Note: the PDK is modified. The flow below ran on ASAP7 with modified .lib files, in which the cells' delays, pin capacitances and power were randomly rescaled. The results are therefore not those of the original ASAP7. The other PDK files (.lef, .gds, wire RC) are unchanged.

### config.mk
export PLATFORM = asap7
export DESIGN_NAME = avalon_mem_bridge
export DESIGN_NICKNAME = d
export VERILOG_FILES = /design/src/rtl/avalon_mem_bridge.sv
export SDC_FILE = /design/constraint.sdc
export NUM_CORES = 1
export LEC_CHECK = 0
export ABC_CLOCK_PERIOD_IN_PS = 280
export BUFFER_PORTS_ARGS = -buffer_cell BUFx2_ASAP7_75t_R
export CAP_MARGIN = 20
export CORE_MARGIN = 2
export CORE_UTILIZATION = 45
export CORNER = TC
export DETAILED_ROUTE_END_ITERATION = 8
export PLACE_DENSITY = 0.74
export SETUP_SLACK_MARGIN = 15.0
export SLEW_MARGIN = 20
export SYNTH_ARGS = -nofsm -noshare
export SYNTH_HDL_FRONTEND = slang
export SYNTH_SLANG_ARGS = --single-unit
export TC_NLDM_LIB_FILES = /design/modified/asap7sc7p5t_AO_RVT_TT_nldm_211120.lib /design/modified/asap7sc7p5t_INVBUF_RVT_TT_nldm_220122.lib /design/modified/asap7sc7p5t_OA_RVT_TT_nldm_211120.lib /design/modified/asap7sc7p5t_SIMPLE_RVT_TT_nldm_211120.lib /design/modified/asap7sc7p5t_SEQ_RVT_TT_nldm_220123.lib
### constraint.sdc
# times in ps, capacitances in fF
create_clock -name clk -period 280 [get_ports clk]
set_input_delay 14 -clock clk [delete_from_list [all_inputs] [get_ports clk]]
set_output_delay 14 -clock clk [all_outputs]
set_load 10 [all_outputs]
### src/rtl/avalon_mem_bridge.sv
// Bridges single load/store requests from the core onto an Avalon-MM master port.
// Holds each request across waitrequest, returns read data and aborts on a wait timeout.
module avalon_mem_bridge #(
  parameter int unsigned MAX_WAIT = 255,
  parameter int unsigned CNT_W    = 8
) (
  input  logic        clk,
  input  logic        reset_n,
  input  logic [31:0] core_address,
  input  logic        core_read,
  input  logic        core_write,
  input  logic [3:0]  core_byteenable,
  input  logic [31:0] core_writedata,
  output logic [31:0] core_readdata,
  output logic        core_stall,
  output logic        core_done,
  output logic        core_timeout,
  output logic [31:0] avm_address,
  output logic        avm_read,
  output logic        avm_write,
  output logic [3:0]  avm_byteenable,
  output logic [31:0] avm_writedata,
  input  logic [31:0] avm_readdata,
  input  logic        avm_waitrequest
);

  localparam logic [1:0] IDLE = 2'd0;
  localparam logic [1:0] BUS  = 2'd1;
  localparam logic [1:0] DONE = 2'd2;

  localparam logic [CNT_W-1:0] LAST_WAIT = CNT_W'(MAX_WAIT - 1);

  logic [1:0]       state_q, state_d;
  logic [CNT_W-1:0] cnt_q, cnt_d;
  logic [31:0]      address_d, writedata_d, readdata_d;
  logic [3:0]       byteenable_d;
  logic             read_d, write_d, done_d, timeout_d;

  // Stall is combinational so the sequencer freezes in the same cycle it raises a request
  assign core_stall = (state_q == BUS) || ((state_q == IDLE) && (core_read || core_write));

  // Next-state and next-output logic
  always_comb begin
    state_d      = state_q;
    cnt_d        = cnt_q;
    address_d    = avm_address;
    read_d       = avm_read;
    write_d      = avm_write;
    byteenable_d = avm_byteenable;
    writedata_d  = avm_writedata;
    readdata_d   = core_readdata;
    done_d       = 1'b0;
    timeout_d    = core_timeout;

    case (state_q)
      IDLE: begin
        if (core_read || core_write) begin
          // A write with no enabled lanes has nothing to put on the bus
          if (core_write && (core_byteenable == 4'b0000)) begin
            state_d = DONE;
            done_d  = 1'b1;
          end else begin
            state_d      = BUS;
            cnt_d        = '0;
            address_d    = core_address & 32'hFFFF_FFFC;
            write_d      = core_write;
            read_d       = ~core_write;
            byteenable_d = core_write ? core_byteenable : 4'b1111;
            writedata_d  = core_writedata;
          end
        end
      end
      BUS: begin
        if (!avm_waitrequest) begin
          if (avm_read) begin
            readdata_d = avm_readdata;
          end
          read_d  = 1'b0;
          write_d = 1'b0;
          cnt_d   = '0;
          state_d = DONE;
          done_d  = 1'b1;
        end else if (cnt_q == LAST_WAIT) begin
          read_d    = 1'b0;
          write_d   = 1'b0;
          timeout_d = 1'b1;
          cnt_d     = '0;
          state_d   = DONE;
          done_d    = 1'b1;
        end else begin
          cnt_d = cnt_q + CNT_W'(1);
        end
      end
      DONE: begin
        state_d = IDLE;
      end
      default: begin
        state_d = IDLE;
      end
    endcase
  end

  // State and registered outputs; reset drops the bus strobes immediately
  always_ff @(posedge clk or negedge reset_n) begin
    if (!reset_n) begin
      state_q        <= IDLE;
      cnt_q          <= '0;
      avm_address    <= '0;
      avm_read       <= 1'b0;
      avm_write      <= 1'b0;
      avm_byteenable <= '0;
      avm_writedata  <= '0;
      core_readdata  <= '0;
      core_done      <= 1'b0;
      core_timeout   <= 1'b0;
    end else begin
      state_q        <= state_d;
      cnt_q          <= cnt_d;
      avm_address    <= address_d;
      avm_read       <= read_d;
      avm_write      <= write_d;
      avm_byteenable <= byteenable_d;
      avm_writedata  <= writedata_d;
      core_readdata  <= readdata_d;
      core_done      <= done_d;
      core_timeout   <= timeout_d;
    end
  end

endmodule

### asap7_excerpts/config.mk
# Excerpt of asap7/config.mk
# The design's config.mk overrides what is set with ?=.
export DONT_USE_CELLS          = *x1p*_ASAP7* *xp*_ASAP7*
export DONT_USE_CELLS          += SDF* ICG*
export PLACE_DENSITY ?= 0.60
export MIN_ROUTING_LAYER       ?= M2
export MIN_CLK_ROUTING_LAYER   ?= M4
export MAX_ROUTING_LAYER       ?= M7
### asap7_excerpts/tech.lef
# Excerpt of asap7/lef/asap7_tech_1x_201209.lef
LAYER M2
  TYPE ROUTING ;
  DIRECTION HORIZONTAL ;
  WIDTH 0.018 ;
  PITCH 0.045 0.036 ;
END M2
LAYER M3
  TYPE ROUTING ;
  DIRECTION VERTICAL ;
  PITCH 0.036 ;
  WIDTH 0.018 ;
END M3
LAYER M4
  TYPE ROUTING ;
  DIRECTION HORIZONTAL ;
  PITCH 0.048 ;
  WIDTH 0.024 ;
END M4
LAYER M5
  TYPE ROUTING ;
  DIRECTION VERTICAL ;
  PITCH 0.048 ;
  WIDTH 0.024 ;
END M5
LAYER M6
  TYPE ROUTING ;
  DIRECTION HORIZONTAL ;
  PITCH 0.064 ;
  WIDTH 0.032 ;
END M6
LAYER M7
  TYPE ROUTING ;
  DIRECTION VERTICAL ;
  PITCH 0.064 ;
  WIDTH 0.032 ;
  TYPE ROUTING ;
  DIRECTION VERTICAL ;
END M7
# Excerpt of asap7/lef/asap7sc7p5t_28_R_1x_220121a.lef
SITE asap7sc7p5t
  CLASS CORE ;
  SIZE 0.054 BY 0.270 ;
END asap7sc7p5t
### asap7_excerpts/setRC.tcl
# Excerpt of asap7/setRC.tcl
# Resistance in kohm and capacitance in fF, per um of wire. Final timing uses extracted values instead.
set_layer_rc -layer M2 -resistance 4.62311E-02 -capacitance 1.84542E-01
set_layer_rc -layer M3 -resistance 3.63251E-02 -capacitance 1.53955E-01
set_layer_rc -layer M4 -resistance 2.03083E-02 -capacitance 1.89434E-01
set_layer_rc -layer M5 -resistance 1.93005E-02 -capacitance 1.71593E-01
set_layer_rc -layer M6 -resistance 1.18619E-02 -capacitance 1.76146E-01
set_layer_rc -layer M7 -resistance 1.25311E-02 -capacitance 1.47030E-01
set_wire_rc -signal -resistance 3.23151E-02 -capacitance 1.73323E-01
set_wire_rc -clock -resistance 5.13971E-02 -capacitance 1.44549E-01
### asap7_excerpts/modified/cells.lib
/* modified .lib: these are not the original PDK's values */
/* Excerpt of the modified library that the flow read. It holds, for a selection of cell families,
   the type with the most instances after synthesis (run 1). Some cells of the worst setup path
   after layout (run 1) are included. Delay tables are given for some arcs of that path, cut to the
   rows and columns near its slews and loads. Where several tables fit an arc's edges, the slowest
   sets its delay; tables that set no delay on this path are left out. The other tables are samples,
   cut to their first index points. Units and nominal conditions, the same in each file, are given
   once. Other cells, attributes and tables are omitted. */
/* /design/modified/asap7sc7p5t_AO_RVT_TT_nldm_211120.lib (modified) */
library (asap7sc7p5t_AO_RVT_TT_nldm_211120) {
  delay_model : table_lookup;
  capacitive_load_unit (1,ff);
  leakage_power_unit : "1pW";
  time_unit : "1ps";
  voltage_unit : "1V";
  nom_voltage : 0.7;
  lu_table_template (delay_template_7x7_x1) {
    variable_1 : input_net_transition;
    variable_2 : total_output_net_capacitance;
  }
  power_lut_template (power_template_7x7_x1) {
    variable_1 : input_transition_time;
    variable_2 : total_output_net_capacitance;
  }
  cell (AO211x2_ASAP7_75t_R) {
    area : 0.23328;
    pin (Y) {
      direction : output;
      function : "(A1 * A2) + (B) + (C)";
      max_capacitance : 92.16;
      timing () {
        related_pin : "A1";
        timing_sense : positive_unate;
        timing_type : combinational;
        cell_fall (delay_template_7x7_x1) {
          index_1 ("20, 40, 80");
          index_2 ("5.76, 11.52, 23.04");
          values ( \
            "38.7058, 49.4668, 69.8168", \
            "42.4841, 53.3108, 73.6684", \
            "47.7499, 58.8128, 79.3739" \
          );
        }
      }
    }
    pin (A1) {
      direction : input;
      capacitance : 0.986071;
      rise_capacitance : 0.9698;
      fall_capacitance : 0.986071;
    }
    pin (A2) {
      direction : input;
      capacitance : 0.929105;
      rise_capacitance : 0.920824;
      fall_capacitance : 0.929105;
    }
    pin (B) {
      direction : input;
      capacitance : 0.893946;
      rise_capacitance : 0.879015;
      fall_capacitance : 0.893946;
    }
    pin (C) {
      direction : input;
      capacitance : 0.937257;
      rise_capacitance : 0.937257;
      fall_capacitance : 0.93527;
    }
  }
  cell (AO21x1_ASAP7_75t_R) {
    area : 0.08748;
    leakage_power () {
      value : 105.56;
    }
    pin (Y) {
      direction : output;
      function : "(A1 * A2) + (B)";
      max_capacitance : 46.08;
      internal_power () {
        related_pin : "B";
        when : "(!A1 * !A2)";
        rise_power (power_template_7x7_x1) {
          index_1 ("5, 10, 20");
          index_2 ("0.72, 1.44");
          values ( \
            "0.0838898, 0.0872546", \
            "0.080437, 0.0836117", \
            "0.0770539, 0.0797296" \
          );
        }
      }
    }
    pin (A1) {
      direction : input;
      capacitance : 0.606067;
      rise_capacitance : 0.606067;
      fall_capacitance : 0.596752;
    }
    pin (A2) {
      direction : input;
      capacitance : 0.621322;
      rise_capacitance : 0.621322;
      fall_capacitance : 0.620875;
    }
    pin (B) {
      direction : input;
      capacitance : 0.622103;
      rise_capacitance : 0.615316;
      fall_capacitance : 0.622103;
    }
  }
  cell (AO32x1_ASAP7_75t_R) {
    area : 0.11664;
    pin (Y) {
      direction : output;
      function : "(A1 * A2 * A3) + (B1 * B2)";
      max_capacitance : 46.08;
      timing () {
        related_pin : "B1";
        timing_sense : positive_unate;
        timing_type : combinational;
        when : "(A1 * A2 * !A3 * B2)";
        cell_fall (delay_template_7x7_x1) {
          index_1 ("10, 20, 40");
          index_2 ("0.72, 1.44, 2.88");
          values ( \
            "31.6148, 35.39, 41.4061", \
            "34.7354, 38.4135, 44.5373", \
            "41.7192, 45.3824, 51.4129" \
          );
        }
      }
    }
    pin (A1) {
      direction : input;
      capacitance : 0.547615;
      rise_capacitance : 0.543377;
      fall_capacitance : 0.547615;
    }
    pin (A2) {
      direction : input;
      capacitance : 0.45439;
      rise_capacitance : 0.45439;
      fall_capacitance : 0.450368;
    }
    pin (A3) {
      direction : input;
      capacitance : 0.507206;
      rise_capacitance : 0.507206;
      fall_capacitance : 0.502546;
    }
    pin (B1) {
      direction : input;
      capacitance : 0.482926;
      rise_capacitance : 0.482926;
      fall_capacitance : 0.48291;
    }
    pin (B2) {
      direction : input;
      capacitance : 0.437235;
      rise_capacitance : 0.437235;
      fall_capacitance : 0.431067;
    }
  }
}
/* /design/modified/asap7sc7p5t_INVBUF_RVT_TT_nldm_220122.lib (modified) */
library (asap7sc7p5t_INVBUF_RVT_TT_nldm_211120) {
  lu_table_template (delay_template_7x7_x1) {
    variable_1 : input_net_transition;
    variable_2 : total_output_net_capacitance;
  }
  cell (BUFx2_ASAP7_75t_R) {
    area : 0.0729;
    leakage_power () {
      value : 80.4913;
    }
    pin (Y) {
      direction : output;
      function : "A";
      max_capacitance : 92.16;
      timing () {
        related_pin : "A";
        timing_sense : positive_unate;
        timing_type : combinational;
        cell_fall (delay_template_7x7_x1) {
          index_1 ("5, 10, 20");
          index_2 ("1.44, 2.88");
          values ( \
            "12.7436, 14.8472", \
            "13.9065, 16.025", \
            "16.4457, 18.5052" \
          );
        }
      }
    }
    pin (A) {
      direction : input;
      capacitance : 0.731962;
      rise_capacitance : 0.731962;
      fall_capacitance : 0.731895;
    }
  }
  cell (INVx1_ASAP7_75t_R) {
    area : 0.04374;
    leakage_power () {
      value : 41.4386;
    }
    pin (Y) {
      direction : output;
      function : "!A";
      max_capacitance : 46.08;
      timing () {
        related_pin : "A";
        timing_sense : negative_unate;
        timing_type : combinational;
        cell_rise (delay_template_7x7_x1) {
          index_1 ("5, 10");
          index_2 ("0.72, 1.44");
          values ( \
            "7.73601, 11.0222", \
            "9.74328, 13.0098" \
          );
        }
      }
    }
    pin (A) {
      direction : input;
      capacitance : 0.626127;
      rise_capacitance : 0.626127;
      fall_capacitance : 0.625843;
    }
  }
}
/* /design/modified/asap7sc7p5t_OA_RVT_TT_nldm_211120.lib (modified) */
library (asap7sc7p5t_OA_RVT_TT_nldm_211120) {
  lu_table_template (delay_template_7x7_x1) {
    variable_1 : input_net_transition;
    variable_2 : total_output_net_capacitance;
  }
  cell (OAI21x1_ASAP7_75t_R) {
    area : 0.11664;
    leakage_power () {
      value : 89.6544;
    }
    pin (Y) {
      direction : output;
      function : "(!A1 * !A2) + (!B)";
      max_capacitance : 46.08;
      timing () {
        related_pin : "A1";
        timing_sense : negative_unate;
        timing_type : combinational;
        cell_rise (delay_template_7x7_x1) {
          index_1 ("5, 10");
          index_2 ("0.72, 1.44");
          values ( \
            "5.99233, 7.64521", \
            "6.87219, 8.54166" \
          );
        }
      }
    }
    pin (A1) {
      direction : input;
      capacitance : 1.36825;
      rise_capacitance : 1.36825;
      fall_capacitance : 1.34937;
    }
    pin (A2) {
      direction : input;
      capacitance : 1.17157;
      rise_capacitance : 1.17157;
      fall_capacitance : 1.17148;
    }
    pin (B) {
      direction : input;
      capacitance : 1.53835;
      rise_capacitance : 1.53572;
      fall_capacitance : 1.53835;
    }
  }
}
/* /design/modified/asap7sc7p5t_SIMPLE_RVT_TT_nldm_211120.lib (modified) */
library (asap7sc7p5t_SIMPLE_RVT_TT_nldm_211120) {
  lu_table_template (delay_template_7x7_x1) {
    variable_1 : input_net_transition;
    variable_2 : total_output_net_capacitance;
  }
  power_lut_template (power_template_7x7_x1) {
    variable_1 : input_transition_time;
    variable_2 : total_output_net_capacitance;
  }
  cell (AND2x2_ASAP7_75t_R) {
    area : 0.08748;
    leakage_power () {
      value : 107.846;
    }
    pin (Y) {
      direction : output;
      function : "(A * B)";
      max_capacitance : 92.16;
      timing () {
        related_pin : "A";
        timing_sense : positive_unate;
        timing_type : combinational;
        cell_rise (delay_template_7x7_x1) {
          index_1 ("5, 10, 20");
          index_2 ("1.44, 2.88, 5.76");
          values ( \
            "11.5767, 13.7115, 17.4204", \
            "12.2984, 14.4267, 18.1499", \
            "13.6737, 15.7984, 19.5121" \
          );
        }
      }
      internal_power () {
        related_pin : "B";
        rise_power (power_template_7x7_x1) {
          index_1 ("5, 10, 20");
          index_2 ("1.44, 2.88, 5.76");
          values ( \
            "0.127821, 0.133608, 0.139533", \
            "0.125352, 0.131075, 0.137136", \
            "0.120905, 0.124226, 0.129512" \
          );
        }
      }
    }
    pin (A) {
      direction : input;
      capacitance : 0.604158;
      rise_capacitance : 0.604158;
      fall_capacitance : 0.587629;
    }
    pin (B) {
      direction : input;
      capacitance : 0.657902;
      rise_capacitance : 0.657531;
      fall_capacitance : 0.657902;
    }
  }
  cell (NAND2x1_ASAP7_75t_R) {
    area : 0.08748;
    leakage_power () {
      value : 98.5343;
    }
    pin (Y) {
      direction : output;
      function : "(!A) + (!B)";
      max_capacitance : 46.08;
      timing () {
        related_pin : "A";
        timing_sense : negative_unate;
        timing_type : combinational;
        cell_rise (delay_template_7x7_x1) {
          index_1 ("5, 10, 20");
          index_2 ("0.72, 1.44, 2.88");
          values ( \
            "7.05643, 9.07208, 13.0035", \
            "8.2229, 10.3047, 14.223", \
            "10.7105, 12.7531, 16.7199" \
          );
        }
      }
    }
    pin (A) {
      direction : input;
      capacitance : 1.0694;
      rise_capacitance : 1.0694;
      fall_capacitance : 1.03029;
    }
    pin (B) {
      direction : input;
      capacitance : 1.06956;
      rise_capacitance : 1.06795;
      fall_capacitance : 1.06956;
    }
  }
  cell (NOR2x1_ASAP7_75t_R) {
    area : 0.08748;
    leakage_power () {
      value : 96.0135;
    }
    pin (Y) {
      direction : output;
      function : "(!A * !B)";
      max_capacitance : 46.08;
      timing () {
        related_pin : "A";
        timing_sense : negative_unate;
        timing_type : combinational;
        cell_rise (delay_template_7x7_x1) {
          index_1 ("5, 10, 20");
          index_2 ("0.72, 1.44, 2.88");
          values ( \
            "9.21118, 11.9957, 17.4812", \
            "10.7035, 13.51, 19.024", \
            "13.0728, 16.1957, 21.7393" \
          );
        }
      }
    }
    pin (A) {
      direction : input;
      capacitance : 1.01137;
      rise_capacitance : 0.97338;
      fall_capacitance : 1.01137;
    }
    pin (B) {
      direction : input;
      capacitance : 1.02735;
      rise_capacitance : 1.02735;
      fall_capacitance : 1.02486;
    }
  }
  cell (OR4x1_ASAP7_75t_R) {
    area : 0.10206;
    leakage_power () {
      value : 57.7375;
    }
    pin (Y) {
      direction : output;
      function : "(A) + (B) + (C) + (D)";
      max_capacitance : 46.08;
      timing () {
        related_pin : "C";
        timing_sense : positive_unate;
        timing_type : combinational;
        cell_fall (delay_template_7x7_x1) {
          index_1 ("40, 80, 160");
          index_2 ("1.44, 2.88, 5.76");
          values ( \
            "27.7151, 31.5963, 38.0999", \
            "31.364, 35.3967, 42.0543", \
            "36.7287, 40.9409, 47.7702" \
          );
        }
      }
    }
    pin (A) {
      direction : input;
      capacitance : 0.739257;
      rise_capacitance : 0.739257;
      fall_capacitance : 0.734698;
    }
    pin (B) {
      direction : input;
      capacitance : 0.6843;
      rise_capacitance : 0.670932;
      fall_capacitance : 0.6843;
    }
    pin (C) {
      direction : input;
      capacitance : 0.679243;
      rise_capacitance : 0.665916;
      fall_capacitance : 0.679243;
    }
    pin (D) {
      direction : input;
      capacitance : 0.703368;
      rise_capacitance : 0.687942;
      fall_capacitance : 0.703368;
    }
  }
  cell (OR5x1_ASAP7_75t_R) {
    area : 0.11664;
    pin (Y) {
      direction : output;
      function : "(A) + (B) + (C) + (D) + (E)";
      max_capacitance : 46.08;
      timing () {
        related_pin : "E";
        timing_sense : positive_unate;
        timing_type : combinational;
        cell_fall (delay_template_7x7_x1) {
          index_1 ("5, 10, 20, 40");
          index_2 ("1.44, 2.88, 5.76, 11.52");
          values ( \
            "29.4916, 33.7656, 40.7662, 52.8727", \
            "30.1201, 34.4188, 41.4169, 53.5191", \
            "31.2351, 35.5303, 42.5273, 54.6407", \
            "33.1493, 37.4383, 44.4344, 56.5432" \
          );
        }
      }
    }
    pin (A) {
      direction : input;
      capacitance : 0.64066;
      rise_capacitance : 0.64066;
      fall_capacitance : 0.638968;
    }
    pin (B) {
      direction : input;
      capacitance : 0.582387;
      rise_capacitance : 0.568113;
      fall_capacitance : 0.582387;
    }
    pin (C) {
      direction : input;
      capacitance : 0.580327;
      rise_capacitance : 0.565645;
      fall_capacitance : 0.580327;
    }
    pin (D) {
      direction : input;
      capacitance : 0.581109;
      rise_capacitance : 0.566731;
      fall_capacitance : 0.581109;
    }
    pin (E) {
      direction : input;
      capacitance : 0.627371;
      rise_capacitance : 0.611951;
      fall_capacitance : 0.627371;
    }
  }
  cell (TIEHIx1_ASAP7_75t_R) {
    area : 0.04374;
    leakage_power () {
      value : 0.832991;
    }
    pin (H) {
      direction : output;
      function : "1";
    }
  }
  cell (XNOR2x2_ASAP7_75t_R) {
    area : 0.16038;
    leakage_power () {
      value : 137.191;
    }
    pin (Y) {
      direction : output;
      function : "(A * B) + (!A * !B)";
      max_capacitance : 92.16;
      timing () {
        related_pin : "A";
        timing_sense : positive_unate;
        timing_type : combinational;
        when : "B";
        cell_rise (delay_template_7x7_x1) {
          index_1 ("5, 10, 20");
          index_2 ("1.44, 2.88");
          values ( \
            "17.4284, 20.3697", \
            "18.3473, 21.2882", \
            "20.1366, 23.0677" \
          );
        }
      }
    }
    pin (A) {
      direction : input;
      capacitance : 1.13801;
      rise_capacitance : 1.13302;
      fall_capacitance : 1.13801;
    }
    pin (B) {
      direction : input;
      capacitance : 1.10021;
      rise_capacitance : 1.10021;
      fall_capacitance : 0.977851;
    }
  }
}
/* /design/modified/asap7sc7p5t_SEQ_RVT_TT_nldm_220123.lib (modified) */
library (asap7sc7p5t_SEQ_RVT_TT_nldm_220123) {
  lu_table_template (delay_template_7x7) {
    variable_1 : input_net_transition;
    variable_2 : total_output_net_capacitance;
  }
  power_lut_template (passive_power_template_7x1) {
    variable_1 : input_transition_time;
  }
  cell (DFFASRHQNx1_ASAP7_75t_R) {
    area : 0.37908;
    leakage_power () {
      value : 245.272;
    }
    pin (QN) {
      direction : output;
      function : "IQN";
      max_capacitance : 46.08;
      timing () {
        related_pin : "CLK";
        timing_sense : non_unate;
        timing_type : rising_edge;
        cell_fall (delay_template_7x7) {
          index_1 ("10, 20, 40");
          index_2 ("2.88, 5.76");
          values ( \
            "77.2188, 92.2594", \
            "80.9829, 96.0262", \
            "87.3308, 102.379" \
          );
        }
      }
    }
    pin (CLK) {
      direction : input;
      capacitance : 0.64343;
      rise_capacitance : 0.64343;
      fall_capacitance : 0.640923;
      internal_power () {
        when : "(!D * !RESETN * !SETN * !QN)";
        rise_power (passive_power_template_7x1) {
          index_1 ("5, 10, 20");
          values ( \
            "0.242983, 0.240338, 0.235897" \
          );
        }
      }
    }
    pin (D) {
      direction : input;
      capacitance : 0.780734;
      rise_capacitance : 0.780734;
      fall_capacitance : 0.776669;
    }
    pin (RESETN) {
      direction : input;
      capacitance : 1.02831;
      rise_capacitance : 1.02831;
      fall_capacitance : 1.02488;
    }
    pin (SETN) {
      direction : input;
      capacitance : 1.50044;
      rise_capacitance : 1.49736;
      fall_capacitance : 1.50044;
    }
    ff (IQN,IQNN) {
      clear : "!SETN";
      clocked_on : "CLK";
      next_state : "!D";
      preset : "!RESETN";
    }
  }
}
The following results are with the modified .lib, not the original.
# == The excerpt's cells in the synthesized netlist (run 1) ==
# synth_cells_by_type
cell,count,total_area_um2
INVx1,115,5.030
DFFASRHQNx1,112,42.457
AO21x1,96,8.398
AND2x2,65,5.686
NOR2x1,35,3.062
BUFx2,20,1.458
OAI21x1,4,0.467
NAND2x1,4,0.350
OR4x1,3,0.306
XNOR2x2,2,0.321
OR5x1,2,0.233
AO211x2,1,0.233
AO32x1,1,0.117
TIEHIx1,1,0.044
types not in the excerpt (13),32,3.485
all cells,493,71.646

# == Slew, load and delay along the final worst setup path (run 1) ==
# Extracted parasitics: loads include the wires, and delays are computed at the effective capacitance, not at the whole load.
# layout_path_start
kind,register to register
launch_clock_arrival_ps,47.6
# layout_path_arcs
cell,arc,edge_in_out,input_wire_delay_ps,in_slew_ps,output_load_fF,cell_delay_ps,t_out_ps
DFFASRHQNx1,CLK to QN,rise to fall,0.0,23.6,3.03,82.7,130.3
OR4x1,C to Y,fall to fall,0.4,44.4,2.29,30.3,161.1
OR5x1,E to Y,fall to fall,0.2,15.3,4.36,38.4,199.6
AO211x2,A1 to Y,fall to fall,0.4,26.0,8.06,43.4,243.4
AO32x1,B1 to Y,fall to fall,0.2,37.4,0.79,41.2,284.8
BUFx2,A to Y,fall to fall,0.1,13.1,0.93,13.9,298.7
# layout_capture
arrival_ps,298.8
t_required_ps,323.7
path_slack_ps,24.9

The following results are with the modified .lib, not the original.
==> summary.md, run 1 <==
| Metric | Value |
|---|---|
| Status | `completed` |
| Number of max-cap violations | `0` |
| First-pass DRT Iterations | `4` |
| Hold_sp | `core_byteenable[2]` |
| #FFs+latches synth | `112` |
| # IOs | `210` |
| R2r startpoint | `cnt_q[4]` |
| H-tree Lvls | `3` |
| Leak | `55.02 nW` |
| Die area | `276.1 um^2` |
| Largest net degree at the start of global routing | `45` |
| Clk_skew | `3.829 ps` |
| Finished Layout Cells | `1125` |
| Total CTS buffers | `9` |
| Routed wl M3 | `998 um` |
| RSZ-0062 raised after global routing | `no` |
| Die extent in y | `16.62 um` |
| Routed wire per std cell | `1.916 um` |
| Synth cell types | `27` |
| Power, Total | `2.930 mW` |
| Routed wl M4 | `325 um` |
| CP Max Fanout | `9` |
| CP startpoint kind | `flip-flop` |
| Top Family by Delay on Critical Path | `compound AO/OA/AOI/OAI gates` |
| DP Cell Count | `893` |
| Core Box Area | `155.6 um^2` |
| Seq/Total Area, Yosys | `59.26%` |
| CP max stage delay | `83 ps` |
| Top post-synthesis cells by area | `DFFASRHQNx1, AO21x1, AND2x2, INVx1, NOR2x1` |
| Placed Area | `93.98 um^2` |
| Worst hold path endpoint | `avm_byteenable[2]` |
| Synthesized area | `71.65 um^2` |
| Fin. max-slew vios | `0` |
| Hold Crit Depth | `4` |
| Routability Congestion | `0.5607` |
| Port Buffer Count | `205` |
| Worst-Margin Slew | `189.2 ps` |
| Clock sink count | `112` |
| Most common cell in the netlist | `INVx1` |
| Crit path from | `cnt_q[4]` |
| Reg clk slew, reported paths | `24 ps` |
| Primary FF master, synth | `DFFASRHQNx1` |
| PD cells | `26370 mW/mm^2` |
| Hold Slack | `1.732 ps` |
| Routed Antenna Nets | `0` |
| Worst hold path class | `input pin to flip-flop` |
| Ys async rst share | `100.0%` |
| Critical R2R Capture | `avm_read` |
| Vias/cell | `5.825` |
| Critical Path Slowest Stage Cell | `DFFASRHQNx1` |
| Post-Synthesis Cells | `493` |
| Final setup viols | `0` |
| Via count | `6553` |
| Post-Place Worst Slack | `36.70 ps` |
| CP arrival | `299 ps` |
| Worst Path Buf+Inv | `1` |
| Final setup TNS | `0 ps` |
| Crit path time final | `255.1 ps` |
| Post-route clock period utilization | `91.12%` |
| Worst r2r path cells | `5` |
| CP endpoint kind | `flip-flop` |
| CTS tree | `done` |
| Die width | `16.62 um` |
| Most area-hungry cell type in the Yosys netlist | `DFFASRHQNx1` |
| Share of cells above drive strength 1 | `50.63%` |
| Global-route wire length before repair | `3244 um` |
| DP HPWL | `1456 um` |
| Diode count | `0` |
| Worst reg-to-reg setup slack | `25 ps` |
| Syn_area_per_cell | `0.1453 um^2` |
| WP data required | `324 ps` |
| Initial Util | `46.05%` |
| GRT Total Usage | `9.101%` |
| Post-synth top cells | `INVx1, DFFASRHQNx1, AO21x1, AND2x2, NOR2x1` |
| Final Cell Area | `111.1 um^2` |
| M2 Wirelength | `708 um` |
| Max_slew headroom | `40.87%` |
| Vias in the first global route | `6156` |
| Residual DRC | `0` |
| Post-synth top area share | `59.26%` |
| Detailed Route Iter0 Violations | `149` |
| Clk Latency, worst-skew pair | `48 ps` |
| Achievable Freq | `3.920 GHz` |
| Final Util | `71.42%` |
| Root Driver | `BUFx4` |
| Final wirelength | `2155 um` |
| Area Overhead vs Synth | `55.11%` |
| Maximum vdd ir drop | `0.006200 V` |
| GRT overflow | `0` |
| Final Hold Viols | `0` |
| Bufs on Longest Clock Path | `2` |
| Worst Setup Slack, final | `24.87 ps` |
| Critical path class | `flip-flop to flip-flop` |
| Nets@finish | `1136` |
| CP Cell Sequence | `OR4x1 -> OR5x1 -> AO211x2 -> AO32x1 -> BUFx2` |
| Ys Warns | `1` |
| Rows | `46` |
report_power, final:
group	switching [mW]	total, mW	internal, mW	leakage, nW
registers	0.108	0.815	0.707	16.4
clock network	0.180	0.244	0.0640	0.800
logic	1.36	1.87	0.511	37.8
total	1.65	2.93	1.28	55.0
kinds of logic (layout without fill, tap and decap cells):
| kind of cell | after synthesis | count (layout) | synth area share, % |
|---|---|---|---|
| buffers and inverters | 137 | 565 | 9.300 |
| AND/OR/NAND/NOR | 128 | 128 | 16.04 |
| flip-flops | 112 | 112 | 59.26 |
| AO/OA/AOI/OAI | 111 | 111 | 14.61 |
| XOR/XNOR | 3 | 3 | 0.6716 |
| other | 2 | 114 | 0.1221 |
worst reg2reg max path, delay by kind of cell (launching register included):
kind,cells,stage delay [ps]
AOI/OAI and AO/OA,2,85
DFF,1,83
and+or+nand+nor,2,69
buffers and inverters,1,14
area by class of cell:
class	instances	area, um^2
fill	696	44.47
clock inverter	4	0.2333
multi-input combinational	242	22.44
clock buffer	9	0.9185
inverter	115	5.030
sequential	112	42.46
tie	114	4.986
timing repair buffer	437	32.38
tap	92	2.683
sequential cells by signal, summed over array words and instances (netlist names):
signal	cells
avm_address	30
avm_write	1
avm_writedata	32
avm_byteenable	4
cnt_q	8
state_q	2
core_timeout	1
avm_read	1
core_done	1
core_readdata	32
metal layers:
metal  GRT usage, %  share of wire [%]
M7                0                  0
M5            3.779                5.7
M2            18.81                 33
M6                0                  0
M3            17.50                 46
M4            4.674                 15
cell usage in the layout, fill, tap and decap left out, drive strengths merged, types with 2 or more instances in the layout:
| cell type | netlist | routed |
|---|---|---|
| BUF | 22 | 446 |
| AND3 | 8 | 8 |
| AOI22 | 4 | 4 |
| TIEHI | 1 | 112 |
| OAI21 | 4 | 4 |
| DFFASRHQN | 112 | 112 |
| NOR2 | 35 | 35 |
| XNOR2 | 2 | 2 |
| OR5 | 2 | 2 |
| AOI211 | 2 | 2 |
| OR2 | 3 | 3 |
| AND2 | 65 | 65 |
| OR4 | 3 | 3 |
| TIELO | 1 | 2 |
| AND4 | 3 | 3 |
| AO21 | 96 | 96 |
| NAND2 | 4 | 4 |
| OR3 | 3 | 3 |
| INV | 115 | 119 |
| OA21 | 2 | 2 |
worst max-delay path by stage:
stage               endpoint  depth (start not counted)
floorplan           cnt_q[0]                          5
global route        avm_read                          5
finish              avm_read                          5
detailed placement  avm_read                          4
CTS                 avm_read                          5
global placement    avm_read                          4
repair_timing:
action | CTS | global route
setup buffers | 0 | 2
resized for setup | 0 | 0
endpoints found under the hold margin | 150 | 24
endpoints found under the setup margin | 0 | 1
hold buffers | 183 | 34
Note: power is estimated with default switching activity, not from simulation.
==> run 2, diff against run 1 <==
--- a/config.mk
+++ b/config.mk
@@ -9,10 +9,10 @@
 export BUFFER_PORTS_ARGS = -buffer_cell BUFx2_ASAP7_75t_R
 export CAP_MARGIN = 20
 export CORE_MARGIN = 2
-export CORE_UTILIZATION = 45
+export CORE_UTILIZATION = 51
 export CORNER = TC
 export DETAILED_ROUTE_END_ITERATION = 8
-export PLACE_DENSITY = 0.74
+export PLACE_DENSITY = 0.82
 export SETUP_SLACK_MARGIN = 15.0
 export SLEW_MARGIN = 20
 export SYNTH_ARGS = -nofsm -noshare
The following results are with the modified .lib, not the original.
==> run 2 against run 1 <==
Utilization is 11 points higher. Register-to-register slack got worse by 5 ps. Final cell count increased by 1.3%. Via count grew 4.6%.
==> summary.md, run 2 (synthesis gave the netlist of run 1 again) <==
| Metric | Value |
|---|---|
| Total CTS buffers | `9 (unchanged)` |
| Worst Path Buf+Inv | `1 (unchanged)` |
| Initial Util | `52.42% (was 46.05%)` |
| Die area | `251.3 um^2 (was 276.1 um^2)` |
| Detailed Route Iter0 Violations | `218 (was 149)` |
| Achievable Freq | `3.839 GHz (was 3.920 GHz)` |
| Final Hold Viols | `0 (unchanged)` |
| Final setup viols | `0 (unchanged)` |
| Fill count | `471 (was 696)` |
| Vias in the first global route | `6095 (was 6156)` |
| Area taken by multi-input logic gates | `22.44 um^2 (unchanged)` |
| M2 Wirelength | `660 um (was 708 um)` |
| Share of cells above drive strength 1 | `51.80% (was 50.63%)` |
| GRT Total Usage | `10.11% (was 9.101%)` |
| Vias/cell | `6.012 (was 5.825)` |
| Routed wire per std cell | `2.028 um (was 1.916 um)` |
| Critical R2R Capture | `avm_read (unchanged)` |
| Fin. max-slew vios | `0 (unchanged)` |
| Hold Crit Depth | `4 (unchanged)` |
| Largest net degree at the start of global routing | `65 (was 45)` |
| Most common cell after layout, fill and taps aside | `BUFx2 (unchanged)` |
| Clk_skew | `4.092 ps (was 3.829 ps)` |
| Routability Congestion | `0.5705 (was 0.5607)` |
| GRT overflow | `0 (unchanged)` |
| Port Buffer Count | `205 (unchanged)` |
| Rows | `43 (was 46)` |
| Worst hold path class | `input pin to flip-flop (unchanged)` |
| Worst reg-to-reg setup slack | `19 ps (was 25 ps)` |
| WP data required | `326 ps (was 324 ps)` |
| Residual DRC | `0 (unchanged)` |
| Top Family by Delay on Critical Path | `flip-flops (was compound AO/OA/AOI/OAI gates)` |
| PD cells | `27030 mW/mm^2 (was 26370 mW/mm^2)` |
| Max_slew headroom | `70.74% (was 40.87%)` |
| CP Cell Sequence | `OR4x1 -> OR5x1 -> AO211x2 -> AO32x1 -> BUFx2 (unchanged)` |
| # Post-CTS Setup Buffers | `0 (unchanged)` |
| Clk Latency, worst-skew pair | `49 ps (was 48 ps)` |
| Root Driver | `BUFx4 (unchanged)` |
| Critical path depth in cells | `5 (unchanged)` |
| CTS tree | `done (unchanged)` |
| Worst r2r path cells | `5 (unchanged)` |
| Reg area | `42.46 um^2 (unchanged)` |
| Clock sink count | `112 (unchanged)` |
| Core Box Area | `136.7 um^2 (was 155.6 um^2)` |
| Top flop regs | `avm_writedata (32), core_readdata (32), avm_address (30) (unchanged)` |
| Leak | `56.01 nW (was 55.02 nW)` |
| Post-route clock period utilization | `93.04% (was 91.12%)` |
| Bufs on Longest Clock Path | `2 (unchanged)` |
| Die extent in y | `15.85 um (was 16.62 um)` |
| Reg clk slew, reported paths | `28 ps (was 24 ps)` |
| Diode count | `0 (unchanged)` |
| Global-route wire length before repair | `3229 um (was 3244 um)` |
| Routed wl M3 | `1161 um (was 998 um)` |
| Most frequent cells in the layout | `BUFx2, INVx1, DFFASRHQNx1, TIEHIx1, AO21x1 (unchanged)` |
| Die width | `15.85 um (was 16.62 um)` |
| CP startpoint kind | `flip-flop (unchanged)` |
| CP arrival | `307 ps (was 299 ps)` |
| Final setup TNS | `0 ps (unchanged)` |
| CP endpoint kind | `flip-flop (unchanged)` |
| Crit path from | `cnt_q[2] (was cnt_q[4])` |
| Worst Setup Slack, final | `19.49 ps (was 24.87 ps)` |
| Number of max-cap violations | `0 (unchanged)` |
| CP Max Fanout | `9 (unchanged)` |
| Maximum vdd ir drop | `0.01291 V (was 0.006200 V)` |
| Nets@finish | `1154 (was 1136)` |
| Worst-Margin Slew | `93.62 ps (was 189.2 ps)` |
| Critical path class | `flip-flop to flip-flop (unchanged)` |
| Routed Antenna Nets | `0 (unchanged)` |
| Via count | `6854 (was 6553)` |
| End of the critical path | `avm_read (unchanged)` |
| CP max stage delay | `88 ps (was 83 ps)` |
| First-pass DRT Iterations | `4 (unchanged)` |
| DP HPWL | `1395 um (was 1456 um)` |
| Post-Place Worst Slack | `37.89 ps (was 36.70 ps)` |
| Critical Path Slowest Stage Cell | `DFFASRHQNx1 (unchanged)` |
| RSZ-0062 raised after global routing | `no (unchanged)` |
| Crit path time final | `260.5 ps (was 255.1 ps)` |
| Status | `completed (unchanged)` |
| R2r startpoint | `cnt_q[2] (was cnt_q[4])` |
| # IOs | `210 (unchanged)` |
| Routed wl M4 | `346 um (was 325 um)` |
| H-tree Lvls | `3 (unchanged)` |
| Area Overhead vs Synth | `57.49% (was 55.11%)` |
| Final wirelength | `2312 um (was 2155 um)` |
## run 2: cell count changes in the layout (fill, tap and decap cells not counted), sizes merged
cell,before,now
INV,119,121
BUF,446,465
## run 2: area by class of cell
type                       count  area share [%]
clock buffer                  10           1.202
clock inverter                 6          0.4006
inverter                     115           4.458
tie                          114           4.419
multi-input combinational    242           19.89
tap                           86           2.223
timing repair buffer         455           29.78
sequential                   112           37.63
## run 2: tightest hold or removal path, cell delays in order
cell	delay [ps]
BUFx2	11
BUFx2	12
BUFx2	12
AO21x1	23
## run 2: power breakdown
group          internal [mW]  switching [mW]
logic                  0.542            1.39
registers              0.707           0.113
clock network          0.103           0.198
total                   1.35            1.70
## run 2: routing by layer
metal,track usage (%),vias to the layer above
M6,0,2
M1,-,2493
M3,20.83,712
M5,4.477,2
M4,4.380,130
M7,0,-
M2,19.94,3515
## run 2: what timing repair did
action,in CTS,in global routing
endpoints found under the hold margin,218,39
gates resized for setup,0,0
hold buffers,182,59
## run 2: worst min-delay path by stage
stage	from	to	slack, ps
after global placement	reset_n	avm_address[30]	10
after CTS	core_writedata[26]	avm_writedata[26]	-15
final	avm_readdata[22]	core_readdata[22]	2
after floorplan	reset_n	avm_address[10]	-10
after detailed placement	reset_n	avm_writedata[2]	10
after global routing	avm_readdata[22]	core_readdata[22]	-0.07
## run 2: metrics by stage
step           cell area [um^2]  power [mW]  std cells  util [%]  hold WS (ps)
6_report                  112.8       3.050       1140     82.56         1.513
5_1_grt                   112.8       3.130       1140     82.56      -0.07143
4_1_cts                   108.5       3.000       1081     79.41        -15.43
3_5_place_dp              93.46       2.602        883     68.38         10.25
3_3_place_gp              93.46       2.585        883     68.38         10.44
2_1_floorplan             76.55       2.213        605         -        -9.702
==> run 3, diff against run 2 <==
==> constraint.sdc (replaced) <==
# times in ps, capacitances in fF
create_clock -name clk -period 280 [get_ports clk]
set_input_delay 28 -clock clk [delete_from_list [all_inputs] [get_ports clk]]
set_output_delay 28 -clock clk [all_outputs]
set_load 10 [all_outputs]
The following results are with the modified .lib, not the original.
==> run 3 against run 2 <==
Combinational power fell by 6%. Final area is 8.5% lower. Routed wire length fell by 15%.
==> summary.md, run 3 (synthesis gave the netlist of run 1 again) <==
| Metric | Value |
|---|---|
| Status | `completed (unchanged)` |
| End of the critical path | `core_stall (was avm_read)` |
| GRT overflow | `0 (unchanged)` |
| Nets@finish | `1021 (was 1154)` |
| Final setup viols | `0 (unchanged)` |
| CP startpoint kind | `flip-flop (unchanged)` |
| Fin. max-slew vios | `0 (unchanged)` |
| Final wirelength | `1957 um (was 2312 um)` |
| RSZ-0062 raised after global routing | `no (unchanged)` |
| Final Hold Viols | `0 (unchanged)` |
| Clk_skew | `4.508 ps (was 4.092 ps)` |
| Clock sink count | `112 (unchanged)` |
| Core Box Area | `136.7 um^2 (unchanged)` |
| DP HPWL | `1382 um (was 1395 um)` |
| Routability Congestion | `0.5644 (was 0.5705)` |
| Crit path time final | `249.6 ps (was 260.5 ps)` |
| Die extent in y | `15.85 um (unchanged)` |
| Area Overhead vs Synth | `44.16% (was 57.49%)` |
| Bufs on Longest Clock Path | `2 (unchanged)` |
| WP data required | `252 ps (was 326 ps)` |
| Worst r2r path cells | `4 (was 5)` |
| Number of max-cap violations | `0 (unchanged)` |
| Achievable Freq | `4.006 GHz (was 3.839 GHz)` |
| Worst-Margin Slew | `156.5 ps (was 93.62 ps)` |
| Leak | `50.44 nW (was 56.01 nW)` |
| Via count | `6060 (was 6854)` |
| Residual DRC | `0 (unchanged)` |
| Die area | `251.3 um^2 (unchanged)` |
| H-tree Lvls | `3 (unchanged)` |
| # Post-CTS Setup Buffers | `0 (unchanged)` |
| Max_slew headroom | `51.09% (was 70.74%)` |
| CP Max Fanout | `5 (was 9)` |
| Detailed Route Iter0 Violations | `146 (was 218)` |
| Die width | `15.85 um (unchanged)` |
| Largest net degree at the start of global routing | `67 (was 65)` |
| Final setup TNS | `0 ps (unchanged)` |
| CTS tree | `done (unchanged)` |
| Rows | `43 (unchanged)` |
| CP arrival | `222 ps (was 307 ps)` |
| Hold Crit Depth | `3 (was 4)` |
| Final Util | `75.57% (was 82.56%)` |
| PD cells | `28330 mW/mm^2 (was 27030 mW/mm^2)` |
| R2r startpoint | `cnt_q[2] (unchanged)` |
| Power, Total | `2.926 mW (was 3.050 mW)` |
| Post-Place Worst Slack | `38.26 ps (was 37.89 ps)` |
| Most common cell after layout, fill and taps aside | `BUFx2 (unchanged)` |
| Worst reg-to-reg setup slack | `31 ps (was 19 ps)` |
| Root Driver | `BUFx4 (unchanged)` |
| Crit path from | `state_q[0] (was cnt_q[2])` |
| Routed wire per std cell | `1.943 um (was 2.028 um)` |
| Routed Antenna Nets | `0 (unchanged)` |
| Critical R2R Capture | `avm_read (unchanged)` |
| Critical path class | `flip-flop to output port (was flip-flop to flip-flop)` |
| Post-route clock period utilization | `89.14% (was 93.04%)` |
| Worst hold path class | `input pin to flip-flop (unchanged)` |
| Worst Setup Slack, final | `30.40 ps (was 19.49 ps)` |
| Maximum vdd ir drop | `0.01329 V (was 0.01291 V)` |
| Clk Latency, worst-skew pair | `50 ps (was 49 ps)` |
| Hold Slack | `2.533 ps (was 1.513 ps)` |
| GRT Total Usage | `9.242% (was 10.11%)` |
| First-pass DRT Iterations | `4 (unchanged)` |
| CP endpoint kind | `output port (was flip-flop)` |
| Vias/cell | `6.018 (was 6.012)` |
| Vias in the first global route | `5704 (was 6095)` |
| Reg clk slew, reported paths | `26 ps (was 28 ps)` |
| Diode count | `0 (unchanged)` |
| Global-route wire length before repair | `2968 um (was 3229 um)` |
| Top flop regs | `avm_writedata (32), core_readdata (32), avm_address (30) (unchanged)` |
| # IOs | `210 (unchanged)` |
| Share of cells above drive strength 1 | `44.73% (was 51.80%)` |
| Initial Util | `52.42% (unchanged)` |
| Port Buffer Count | `205 (unchanged)` |
| Most frequent cells in the layout | `BUFx2, INVx1, DFFASRHQNx1, TIEHIx1, AO21x1 (unchanged)` |
| Total CTS buffers | `9 (unchanged)` |
## run 3: where the power goes
part | switching, mW | total, mW | internal [mW]
clock network | 0.197 | 0.301 | 0.103
registers | 0.107 | 0.813 | 0.706
logic | 1.34 | 1.81 | 0.476
total | 1.64 | 2.93 | 1.29
## run 3: layout make-up
class,count,area (um^2)
Clock buffer,10,1.356
Clock inverter,6,0.6707
Fill cell,587,33.39
Inverter,115,5.030
Multi-Input combinational cell,242,22.44
Sequential cell,112,42.46
Tap cell,86,2.508
Tie cell,114,4.986
Timing Repair Buffer,322,23.84
## run 3: how the worst min path moves through the flow
stage	slack, ps	from	end
finish	3	avm_readdata[27]	core_readdata[27]
floorplan	4	reset_n	avm_address[10]
CTS	0.4	avm_waitrequest	core_done
global placement	39	reset_n	avm_writedata[0]
detailed placement	40	reset_n	avm_writedata[0]
global route	0.4	avm_readdata[11]	core_readdata[11]
## run 3: per-stage QoR
step / std cells / instance area [um^2]
global placement: 882 / 93.31
global route: 1007 / 103.3
detailed placement: 882 / 93.31
finish: 1007 / 103.3
CTS: 1001 / 102.8
floorplan: 605 / 76.55
## run 3: what timing repair did
item | in CTS | in global routing
gates resized for setup | 0 | 0
endpoints found under the hold margin | 137 | 8
hold buffers | 103 | 6
## run 3: per-layer routing
layer	global-route usage [%]	routed length, um	up-vias
M6	0	0	0
M7	0	0	-
M1	-	-	2227
M3	18.75	939	526
M5	3.263	120	0
M4	4.268	272	124
M2	19.07	624	3183
## run 3: critical path, cell delays in order (launching register included)
cell,delay [ps]
DFFASRHQNx1,74
INVx1,36
OAI21x1,14
INVx1,17
BUFx2,27
